`config.mk`:
```
export PLATFORM = asap7
export DESIGN_NAME = jk_reg_array
export DESIGN_NICKNAME = d
export VERILOG_FILES = /design/src/rtl/jk_reg_array.sv
export SDC_FILE = /design/constraint.sdc
export NUM_CORES = 1
export LEC_CHECK = 0
export BUFFER_PORTS_ARGS = -buffer_cell BUFx2_ASAP7_75t_R
export CORE_ASPECT_RATIO = 1.2
export CORE_UTILIZATION = 35
export CORNER = BC
export DETAILED_ROUTE_END_ITERATION = 12
export PLACE_DENSITY = 0.6
export SLEW_MARGIN = 20
export SYNTH_ARGS = -nofsm -noshare
export SYNTH_HDL_FRONTEND = slang
export SYNTH_SLANG_ARGS = --single-unit
export TNS_END_PERCENT = 10
```
`constraint.sdc`:
```
# times in ps, capacitances in fF
create_clock -name clk -period 220 [get_ports clk]
set_input_delay 11 -clock clk [delete_from_list [all_inputs] [get_ports clk]]
set_output_delay 11 -clock clk [all_outputs]
set_load 1 [all_outputs]
```
`src/rtl/jk_reg_array.sv`:
```
// ---------------------------------------------------------------------------
// jk_reg_array
//
// Multi-bit JK register bank whose single state register q can also be
// operated as a synchronous up/down counter, a serial shift register or a
// set-dominant set/clear register. There is one registered core for all
// modes, and the mode is decoded combinationally in front of it.
//
// Parameters
//   WIDTH      number of bits in q (minimum 2)
//   RESET_VAL  value loaded into q by a synchronous reset
//
// Ports
//   clk   in   rising-edge clock
//   rst   in   synchronous active-high reset, dominates everything
//   en    in   update enable; q holds in every mode when low
//   mode  in   00 JK, 01 COUNT, 10 SHIFT, 11 SETCLR
//   j, k  in   per-bit J/K (used in JK and SETCLR modes)
//   dir   in   COUNT: 0 up / 1 down, SHIFT: 0 left / 1 right
//   sin   in   serial input for SHIFT mode
//   q     out  register state
//   qbar  out  ~q
//   tc    out  terminal count: high in the cycle whose edge wraps the counter
//
// Flow control: there is no valid/ready handshake. en acts as a
// per-cycle qualifier. Every rising edge with en=1 and rst=0 performs
// exactly one update, so updates can occur back to back.
// ---------------------------------------------------------------------------
module jk_reg_array #(
    parameter int               WIDTH     = 8,
    parameter logic [WIDTH-1:0] RESET_VAL = '0
) (
    input  logic             clk,
    input  logic             rst,
    input  logic             en,
    input  logic [1:0]       mode,
    input  logic [WIDTH-1:0] j,
    input  logic [WIDTH-1:0] k,
    input  logic             dir,
    input  logic             sin,
    output logic [WIDTH-1:0] q,
    output logic [WIDTH-1:0] qbar,
    output logic             tc
);

    localparam logic [1:0] MODE_JK     = 2'b00;
    localparam logic [1:0] MODE_COUNT  = 2'b01;
    localparam logic [1:0] MODE_SHIFT  = 2'b10;
    localparam logic [1:0] MODE_SETCLR = 2'b11;

    localparam logic [WIDTH-1:0] ONE      = {{(WIDTH-1){1'b0}}, 1'b1};
    localparam logic [WIDTH-1:0] ALL_ONES = {WIDTH{1'b1}};

    logic [WIDTH-1:0] q_next;

    // Next-state decode. The default is hold, which also covers en=0.
    always_comb begin
        q_next = q;
        if (en) begin
            case (mode)
                // Characteristic JK equation: set where J and Q=0, keep where
                // K=0 and Q=1. J=K=1 therefore toggles.
                MODE_JK:     q_next = (j & ~q) | (~k & q);
                MODE_COUNT:  q_next = dir ? (q - ONE) : (q + ONE);
                MODE_SHIFT:  q_next = dir ? {sin, q[WIDTH-1:1]}
                                          : {q[WIDTH-2:0], sin};
                // J is ORed in after K clears, so J=K=1 sets.
                MODE_SETCLR: q_next = (q & ~k) | j;
                default:     q_next = q;
            endcase
        end
    end

    always_ff @(posedge clk) begin
        if (rst) begin
            q <= RESET_VAL;
        end else begin
            q <= q_next;
        end
    end

    assign qbar = ~q;

    // Terminal count looks at the current q and the current control inputs.
    // The following edge is the one that wraps the counter, so the flag can
    // drive the en input of a cascaded stage directly.
    assign tc = en && (mode == MODE_COUNT) &&
                (dir ? (q == '0) : (q == ALL_ONES));

endmodule
```
# Word level (Yosys, flattened, before mapping)
# Cells that the tools add are included.
[classes] n_eq_ne=4 n_bitwise=6 n_mux=4 n_reduce_logical=4 add_sub_neg=2
[op_table] op="8-bit one-hot mux with 4 select lines" n=1
[op_table] op="8-bit AND" n=2
[op_table] op="8-bit 2-to-1 mux" n=2
[op_table] op="8-bit NOT" n=2
[op_table] op="8-bit OR" n=2
[op_table] op="8-bit by 1-bit adder with 8-bit output, second input constant" n=1
[op_table] op="8-bit equality test, second input constant" n=1
[op_table] op="8-bit zero test" n=1
[op_table] op="8-bit by 1-bit subtractor with 8-bit output, second input constant" n=1
[op_table] op="2-bit equality test, second input constant" n=2
[op_table] op="2-bit by 1-bit equality test with 1-bit output, second input constant" n=1
[op_table] op="1-bit logical AND" n=2
[op_table] op="2-bit zero test" n=1
[op_table] op="1-bit 2-to-1 mux" n=1
[totals] output_inout_bits=17 wordCells=21 in_bits=23 register_bits=8

# Logic depth before layout (Yosys ltp)
# Gate-level depths: netlist of the first run.
[depth] word_depth=4 depth_mapped=8 ltp_nobuf=7

# Worst setup path after synthesis of the first run
# OpenSTA, ideal clock, no wires.
[synth_path] path_kind="register to register" start="reg q[1]" end="reg q[6]" required_ps=209.9 setup_time_ps=10.1 stages_incl_launch_ff=9 synth_period_minus_slack_ps=233.1 n_path_buf=1 arrival_ps=223.0 slack_ps=-13.1 cell_sequence="DFFHQNx1 BUFx2 INVx1 FAx1 OR4x1 AO21x1 AND4x1 OR3x1 OA211x2"
[synth_via] elab_chain_cells=3 word_cells_on_any_way=4 classes_between="add/sub: 2; mux: 2"
[synth_rtl] item="start: declaration" line_no="41" rtl="output logic [WIDTH-1:0] q,"
[synth_rtl] item="start signal: assignment" line_no="78" rtl="q <= q_next;"
[synth_rtl] item="8-bit by 1-bit adder with 8-bit output or 8-bit by 1-bit subtractor with 8-bit output (tied branches)" line_no="64" rtl="MODE_COUNT: q_next = dir ? (q - ONE) : (q + ONE);"
[synth_rtl] item="8-bit 2-to-1 mux (*)" line_no="64"
[synth_rtl] item="8-bit one-hot mux with 4 select lines (*)" line_no="60" rtl="case (mode)"
# Mark *: on every way between the ends. The rest lies on a longest branch, timed or not.
# A chain may end at the register's enable or synchronous reset.

# Final worst setup path of the first run
[layout_path] start="reg q[0]" end="out tc"
[layout_via] elab_chain_cells=3 word_cells_on_any_way=4 classes_between="eq/ne: 1; mux: 1; reduce/logical: 2"
[layout_rtl] item="8-bit equality test or 8-bit zero test (tied branches)" line_no="88" rtl="(dir ? (q == '0) : (q == ALL_ONES));"
[layout_rtl] item="1-bit 2-to-1 mux (*)" line_no="88"
[layout_rtl] item="1-bit logical AND (*)" line_no="87" rtl="assign tc = en && (mode == MODE_COUNT) &&"
[layout_rtl] item="end: declaration" line_no="43" rtl="output logic tc"
# Marked as above.

==> impl_metrics.json, run 1 <==
{
  "cp-startpoint": "q[0]$_SDFFE_PP0P_",
  "yosysMostFrequentCell": "NAND2x1",
  "synth_cell_type_count": 31,
  "fmax_mhz": 4891,
  "cts_buffers": 3,
  "seq_power_share_pct": 28.1,
  "max-cap-violations": 0,
  "leakagePower_nw": 13.01,
  "core_area_um2": 45.27,
  "final.period_utilization_pct": 92.93,
  "die_x_um": 8.263,
  "use_m4_pct": 1.063,
  "power.switching_mw": 0.09463,
  "tightest_slew_ps": 68.69,
  "numPortBuffers": 39,
  "maxSlewViolCount": 0,
  "grt_pass1_vias": 1479,
  "reg_top3": "q (8)",
  "first_iter_violations": 44,
  "htreeDepth": 1,
  "nFillCells": 262,
  "vias": 1609,
  "drtPass1Iterations": 3,
  "grt_max_degree": 14,
  "finalSetupTns_ps": 0,
  "largest_register_ffs": 8,
  "crit_type": "flip-flop to primary output",
  "finalPower_mw": 0.2459,
  "fin_util_pct": 46.34,
  "synth_nets": 173,
  "multi_input_area_um2": 12.42,
  "stdcell_count": 243,
  "slew_headroom_pct": 78.53,
  "clockBufferDepth": 2,
  "timing.rr.end": "q[6]$_SDFFE_PP0P_",
  "io_pins": 40,
  "grt_overflow_total": 0,
  "die_y_um": 9.516,
  "initial_core_util_pct": 36.39,
  "vdd_drop_max_uv": 1740,
  "avgSynthCellArea_um2": 0.1106,
  "final-seq-area_um2": 2.333,
  "clk_latency_ps": 28,
  "clock_skew_ps": 1.374,
  "dp_hpwl_um": 351,
  "synthCells": 149,
  "cts_setup_buffers": 0,
  "synth_common_cells": "NAND2x1 (20), AO21x1 (17), INVx1 (14)",
  "m3_usage_pct": 15.06,
  "path_max_fanout": 9,
  "rr_worst_depth": 7,
  "grt_usage_pct": 6.973,
  "cts.clk_slew.worst_paths_ps": 13,
  "ys_warn_count": 1,
  "drc": 0,
  "top_register": "q",
  "cellPowerDensity_nw_per_um2": 11720,
  "synth_top_area_share_pct": 14.16,
  "rows": 27,
  "endpoint_kind": "primary output",
  "routabilityCongestion": 0.5029,
  "cp.required_ps": 209,
  "setup_viol": 0,
  "period_needed_ps": 204.4,
  "clock-sinks": 8,
  "wl_um": 449,
  "layout.nets": 215,
  "setup.worst_path.start_class": "flip-flop",
  "p_int_mw": 0.1513,
  "syn_area_um2": 16.48,
  "cts.repair.resized": 0,
  "critPathArrivalTime_ps": 193,
  "cts_root_buf": "BUFx2",
  "ctsHoldBuffers": 1,
  "p_sw_share_pct": 38.48,
  "status": "finished, final reports clean",
  "busiest_layer": "M3",
  "async_flop_share_pct": 0,
  "drive_gt1_share_pct": 48.15,
  "viasPerCell": 6.621,
  "hold_viol_final": 0,
  "synthToLayoutAreaGrowth_pct": 27.35,
  "rsz0062_at_grt": "no",
  "ys_seq_elements": 8,
  "synth_area_leaders": "DFFHQNx1 (14%), NAND2x1 (11%), AO21x1 (9.0%)",
  "dieArea_um2": 78.63,
  "ant_nets": 0,
  "grt_pass1_wl_um": 687,
  "r2r-start": "q[0]$_SDFFE_PP0P_",
  "cts_tree": "built",
  "synth_top_area_cell": "DFFHQNx1",
  "clkPwrFrac_pct": 16.2,
  "n_antenna_cell": 0,
  "ys_seq_area_share_pct": 14.16,
  "placedCellCount": 239,
  "hp-class": "input port to flip-flop",
  "r2r_slack_ps": 23,
  "combPwrFrac_pct": 55.8,
  "synth_flop_cell": "DFFHQNx1",
  "crit_end": "tc",
  "grtUsagem2_pct": 14.22,
  "drt-wirelength-per-cell_um": 1.848
}
-- per-layer routing --
| layer | part of all wire (%) | routed length [um] | vias to the layer above |
|---|---|---|---|
| M7 | 0 | 0 | - |
| M3 | 51 | 230 | 104 |
| M6 | 0 | 0 | 0 |
| M5 | 5.8 | 26 | 0 |
| M4 | 7.3 | 33 | 25 |
| M1 | - | - | 609 |
| M2 | 35 | 157 | 871 |
-- logic make-up (layout without fill, tap and decap cells) --
kind of cell,after synthesis,in the layout,synth area share [%]
DFF,8,8,14.16
AOI/OAI and AO/OA,42,42,30.97
adders and majority gates,2,2,2.035
xor gates and xnor gates,7,7,6.814
and+or+nand+nor,63,63,35.58
buffers and inverters,27,67,10.44
-- layout make-up --
class,instances,area share [%]
multi-input cells,114,59.21
repair buffers,50,18.07
flip-flops and latches,8,11.12
well taps,54,7.505
inverters,14,3.058
clock buffers,3,1.042
-- metrics by stage --
step                hold slack, ps  cell area [um2]  setup slack [ps]
floorplan                    21.57            16.52            0.6915
CTS                          3.283            20.98             16.17
detailed placement           31.14            20.69             18.45
global route                 4.297            20.98             12.27
global placement             32.14            20.69             20.08
finish                       3.185            20.98             15.56
-- power groups by stage --
stage               clock [mW]  sequential, mW  combinational (mW)
global placement             0          0.0705               0.136
finish                  0.0397          0.0691               0.137
CTS                     0.0397          0.0691               0.137
detailed placement           0          0.0706               0.137
floorplan                    0          0.0687               0.107
global route            0.0416          0.0695               0.142
-- worst max-delay path, stage by stage (launching register included) --
cell and delay (ps):
DFFHQNx1 41, BUFx3 23, OR4x1 31, OR3x1 23
NAND2x1 8, AND4x1 22, BUFx2 14
-- layout by cell type, fill, tap and decap left out --
cell type	instances
BUFx2	43
NAND2x1	20
AO21x1	17
INVx1	12
AND2x2	11
BUFx3	10
OR3x1	8
DFFHQNx1	8
AND4x1	7
XNOR2x2	6
OR4x1	5
OA21x2	5
AOI221x1	4
OA211x2	4
OA33x2	3
NOR2x1	3
AND3x1	3
AOI211x1	3
OR2x2	3
INVx2	2
OAI21x1	2
XOR2x2	1
OA31x2	1
NAND3x1	1
MAJx2	1
AOI21x1	1
AO221x1	1
NOR3x1	1
AND5x1	1
OA22x2	1
FAx1	1
-- how the worst min path moves through the flow --
stage | start | to | depth (start not counted)
after floorplan | k[1] | q[1]$_SDFFE_PP0P_ | 2
after global placement | rst | q[0]$_SDFFE_PP0P_ | 2
after detailed placement | rst | q[0]$_SDFFE_PP0P_ | 2
after CTS | k[1] | q[1]$_SDFFE_PP0P_ | 3
after global routing | k[1] | q[1]$_SDFFE_PP0P_ | 3
final | k[1] | q[1]$_SDFFE_PP0P_ | 3
Note: power is estimated with default switching activity, not from simulation.
==> inputs of run 2 (changes only) <==
- CORE_ASPECT_RATIO: 1.2 -> 0.7
- CORE_UTILIZATION: 35 -> 36
- PLACE_DENSITY: 0.6 -> 0.67
==> run 2 against run 1 <==
Against the previous run:
- combinational power hardly changed
- critical path type unchanged
- sequential share of layout area rose by 0.24 points
- worst hold slack got worse by 1.4 ps
- clock skew grew 0.13 ps
- count of clock-buffer cells in the layout stayed put
- final cell count decreased by 6.2%
- highest routed layer unchanged
- non-clock buffer count is 1 lower
- utilization grew 0.94 points
==> impl_metrics.json, run 2 (synthesized netlist as in run 1, its figures left out) <==
{
  "placedCellCount": 224,
  "layout.nets": 214,
  "grt_pass1_vias": 1456,
  "wl_m4_um": 53,
  "wl_m2_um": 194,
  "die_x_um": 10.09,
  "top_register": "q",
  "clockBufferDepth": 2,
  "finalSetupTns_ps": 0,
  "tightest_slew_ps": 68.93,
  "setup_viol": 0,
  "numPortBuffers": 39,
  "crit_buf_inv": 2,
  "seq_power_share_pct": 28.4,
  "dieArea_um2": 77.25,
  "drive_gt1_share_pct": 47.87,
  "p_int_mw": 0.1513,
  "n_antenna_cell": 0,
  "slew_headroom_pct": 78.46,
  "grt_overflow_total": 0,
  "io_pins": 40,
  "clkPwrFrac_pct": 16.3,
  "grt_usage_pct": 7.492,
  "pre_cts_ws_ps": 16.19,
  "rows": 20,
  "viasPerCell": 6.855,
  "clk_latency_ps": 29,
  "stdcell_count": 228,
  "status": "finished, final reports clean",
  "period_needed_ps": 203.0,
  "routabilityCongestion": 0.5431,
  "wl_um": 452,
  "core_area_um2": 43.45,
  "final.period_utilization_pct": 92.29,
  "worstPathCellList": "BUFx3 > OR4x1 > OR3x1 > NAND2x1 > AND4x1 > BUFx2",
  "drc": 0,
  "reg_top3": "q (8)",
  "vias": 1563,
  "nFillCells": 270,
  "cellPowerDensity_nw_per_um2": 12000,
  "cp.required_ps": 209,
  "crit_type": "flip-flop to primary output",
  "path_max_fanout": 9,
  "cts_buffers": 3,
  "worst_slack_ps": 16.97,
  "dp_hpwl_um": 352.5,
  "vdd_drop_max_uv": 2595,
  "endpoint_kind": "primary output",
  "die_y_um": 7.660,
  "maxSlewViolCount": 0,
  "crit_slowest_cell": "DFFHQNx1",
  "crit_family": "simple AND/OR/NAND/NOR gates",
  "first_iter_violations": 6,
  "largest_register_ffs": 8,
  "grt_max_degree": 21,
  "synthToLayoutAreaGrowth_pct": 24.69,
  "clock_skew_ps": 1.506,
  "layout_commonest_cell": "BUFx2",
  "power.switching_mw": 0.09519,
  "fmax_mhz": 4925,
  "cts_root_buf": "BUFx2",
  "htreeDepth": 1,
  "leakagePower_nw": 13.01,
  "drtPass1Iterations": 3,
  "hold_viol_final": 0,
  "ant_nets": 0,
  "drt-wirelength-per-cell_um": 1.982,
  "finalPower_mw": 0.2465,
  "crit_path_max_incr_delay_ps": 41,
  "final_cell_mix": "BUFx2 (43), NAND2x1 (20), AO21x1 (17)",
  "initial_core_util_pct": 37.92,
  "critPathArrivalTime_ps": 192,
  "clock-sinks": 8,
  "rsz0062_at_grt": "no",
  "setup.worst_path.start_class": "flip-flop",
  "cts_tree": "built",
  "cts.clk_slew.worst_paths_ps": 13,
  "route.m3.wl_um": 194,
  "grt_pass1_wl_um": 721,
  "combPwrFrac_pct": 55.4,
  "p_sw_share_pct": 38.62,
  "max-cap-violations": 0,
  "hp-class": "input port to flip-flop"
}
[run 2: cell types whose count changed in the layout (fill, tap and decap cells not counted)]
cell,before,now
BUFx3,10,8
BUFx6f,0,1
[run 2: area by class of cell]
class,instances,area (um2),area share (%)
multi-input cells,114,12.42,60.47
repair buffers,49,3.762,18.31
flip-flops and latches,8,2.333,11.36
well taps,40,1.166,5.678
inverters,14,0.6415,3.123
clock buffers,3,0.2187,1.065
[run 2: power by group through the flow]
stage / clock (mW) / sequential, mW / combinational [mW]
finish: 0.0401 / 0.0699 / 0.136
global route: 0.0423 / 0.0706 / 0.142
CTS: 0.0402 / 0.0700 / 0.137
detailed placement: 0 / 0.0715 / 0.136
global placement: 0 / 0.0714 / 0.134
floorplan: 0 / 0.0687 / 0.107
[run 2: path summary, 6_finish.rpt]
kind / startpoint / endpoint / slack, ps / cells past startpoint
setup reg to reg: q[0]$_SDFFE_PP0P_ / q[6]$_SDFFE_PP0P_ / 20 / 7
hold / removal: k[1] / q[1]$_SDFFE_PP0P_ / 2 / 3
hold reg to reg: q[1]$_SDFFE_PP0P_ / q[1]$_SDFFE_PP0P_ / 61 / 2
setup / recovery: q[0]$_SDFFE_PP0P_ / tc / 17 / 6
[run 2: repair_timing]
| action | 4_1_cts | 5_1_grt |
|---|---|---|
| setup buffers | 0 | 0 |
| endpoints found under the setup margin | 0 | 0 |
| hold buffers | 1 | 0 |
| endpoints found under the hold margin | 1 | 0 |
| gates resized for setup | 0 | 0 |
[run 2: per-layer routing]
layer / track usage, % / vias up / part of all wire, %
M2: 18.55 / 829 / 43
M5: 1.571 / 0 / 2.0
M1: - / 607 / -
M4: 3.153 / 16 / 12
M7: 0 / - / 0
M6: 0 / 0 / 0
M3: 13.38 / 111 / 43
[run 2: stage by stage]
step	hold WS, ps	area (um2)	utilization [%]
after global routing	1.983	20.54	47.28
after global placement	29.80	20.25	46.61
after detailed placement	31.30	20.25	46.61
after floorplan	21.57	16.52	-
after CTS	1.914	20.54	47.28
final	1.741	20.54	47.28
[run 2: worst min-delay path: cells and delay by family]
family,cells,cell delay [ps]
AO/OA/AOI/OAI,1,10
AND/OR/NAND/NOR,1,11
buffers and inverters,1,10
==> inputs of run 3 (changes only) <==
- MAX_ROUTING_LAYER: default -> M5
==> run 3 against run 2 <==
Against the previous run:
- clock skew rose by 0.20 ps
- register-to-register slack barely moved
- critical path type unchanged
- die area unchanged
- wire length shrank 1.5%
- cell area unchanged
- maximum frequency down 0.91%
- count of clock-buffer cells in the layout stayed put
- global-route usage is 2.0 points higher
- sequential share of layout area is the same
- clock power fell by 1%
==> impl_metrics.json, run 3 (synthesized netlist as in run 1, its figures left out) <==
{
  "status": "finished, final reports clean",
  "cts_tree": "built",
  "drive_gt1_share_pct": 47.87,
  "dp_hpwl_um": 346.9,
  "crit_path_max_incr_delay_ps": 42,
  "finalSetupTns_ps": 0,
  "critPathArrivalTime_ps": 194,
  "nFillCells": 258,
  "n_antenna_cell": 0,
  "reg_top3": "q (8)",
  "rsz0062_at_grt": "no",
  "hp-class": "input port to flip-flop",
  "layout.nets": 214,
  "r2r_slack_ps": 19,
  "slew_headroom_pct": 79.04,
  "dieArea_um2": 77.25,
  "leakagePower_nw": 13.01,
  "whs_path_depth": 3,
  "cts.clk_slew.worst_paths_ps": 13,
  "finalPower_mw": 0.2458,
  "die_x_um": 10.09,
  "finalInstanceArea_um2": 20.54,
  "fmax_mhz": 4881,
  "numPortBuffers": 39,
  "clock_skew_ps": 1.709,
  "layout_commonest_cell": "BUFx2",
  "rr_worst_depth": 7,
  "rows": 20,
  "crit_family": "simple AND/OR/NAND/NOR gates",
  "final.period_utilization_pct": 93.13,
  "cellPowerDensity_nw_per_um2": 11960,
  "first_iter_violations": 19,
  "setup_viol": 0,
  "wl_um": 445,
  "initial_core_util_pct": 37.92,
  "cts_setup_buffers": 0,
  "r2r-start": "q[0]$_SDFFE_PP0P_",
  "worstPathCellList": "BUFx3 > OR4x1 > OR3x1 > NAND2x1 > AND4x1 > BUFx2",
  "htreeDepth": 1,
  "maxSlewViolCount": 0,
  "crit_buf_inv": 2,
  "vias": 1582,
  "largest_register_ffs": 8,
  "grt_usage_pct": 9.481,
  "drtPass1Iterations": 4,
  "core_area_um2": 43.45,
  "cts_buffers": 3,
  "drt-wirelength-per-cell_um": 1.952,
  "crit_slowest_cell": "DFFHQNx1",
  "crit_cells": 6,
  "routabilityCongestion": 0.6129,
  "top_register": "q",
  "hold_viol_final": 0,
  "dpl_cell_area_um2": 20.25,
  "placedCellCount": 224,
  "drc": 0,
  "grt_max_degree": 21,
  "grt_overflow_total": 0,
  "period_needed_ps": 204.9,
  "endpoint_kind": "primary output",
  "timing.rr.end": "q[6]$_SDFFE_PP0P_",
  "hold_end": "q[1]$_SDFFE_PP0P_",
  "cts_root_buf": "BUFx2",
  "hp-start": "k[1]",
  "path_max_fanout": 9,
  "grt_pass1_vias": 1458,
  "clock-sinks": 8,
  "viasPerCell": 6.939,
  "grt_pass1_wl_um": 708,
  "setup.worst_path.start_class": "flip-flop",
  "max-cap-violations": 0,
  "vdd_drop_max_uv": 3005,
  "io_pins": 40,
  "tightest_slew_ps": 67.06,
  "final_cell_mix": "BUFx2 (43), NAND2x1 (20), AO21x1 (17)",
  "stdcell_count": 228,
  "crit_type": "flip-flop to primary output",
  "cp.required_ps": 209,
  "synthToLayoutAreaGrowth_pct": 24.69,
  "clockBufferDepth": 2,
  "clk_latency_ps": 29,
  "hold_ws_ps": 1.982,
  "ant_nets": 0,
  "die_y_um": 7.660
}
==> run 3: layout make-up <==
cell class | count | area (um2) | area share [%]
clock buffer | 3 | 0.2187 | 1.065
inverter | 14 | 0.6415 | 3.123
multi-input combinational | 114 | 12.42 | 60.47
sequential | 8 | 2.333 | 11.36
tap | 40 | 1.166 | 5.678
timing repair buffer | 49 | 3.762 | 18.31
==> run 3: worst max-delay path by stage <==
stage                      start           endpoint  slack (ps)
6_report       q[0]$_SDFFE_PP0P_                 tc          15
2_1_floorplan  q[1]$_SDFFE_PP0P_  q[6]$_SDFFE_PP0P_         0.7
5_1_grt        q[0]$_SDFFE_PP0P_                 tc           9
3_3_place_gp   q[0]$_SDFFE_PP0P_  q[6]$_SDFFE_PP0P_          19
3_5_place_dp   q[0]$_SDFFE_PP0P_  q[6]$_SDFFE_PP0P_          15
4_1_cts        q[0]$_SDFFE_PP0P_                 tc          15
==> run 3: worst min-delay path: cells and delay by family <==
kind,cells,cell delay [ps]
AOI/OAI and AO/OA,1,10
buffers and inverters,1,10
and+or+nand+nor,1,11
==> run 3: layer usage <==
layer	vias up	track usage [%]	wire length, um
M7	-	-	0
M6	0	-	0
M5	0	1.066	10
M4	17	2.940	53
M3	123	13.09	187
M2	835	18.34	194
M1	607	-	-
==> run 3: timing repair <==
item	in CTS	in global routing
hold endpoints to repair	1	0
hold buffers	1	0
resized for setup	0	0
==> run 3: power breakdown <==
part	leakage (nW)	switching, mW	internal, mW
clock network	0.130	0.0214	0.0183
registers	1.28	0.00850	0.0615
logic	11.6	0.0646	0.0714
==> run 3: metrics by stage <==
| step | util [%] | worst slack [ps] |
|---|---|---|
| after detailed placement | 46.61 | 14.69 |
| after global placement | 46.61 | 18.97 |
| final | 47.28 | 15.12 |
| after CTS | 47.28 | 15.43 |
| after floorplan | - | 0.6915 |
| after global routing | 47.28 | 9.119 |
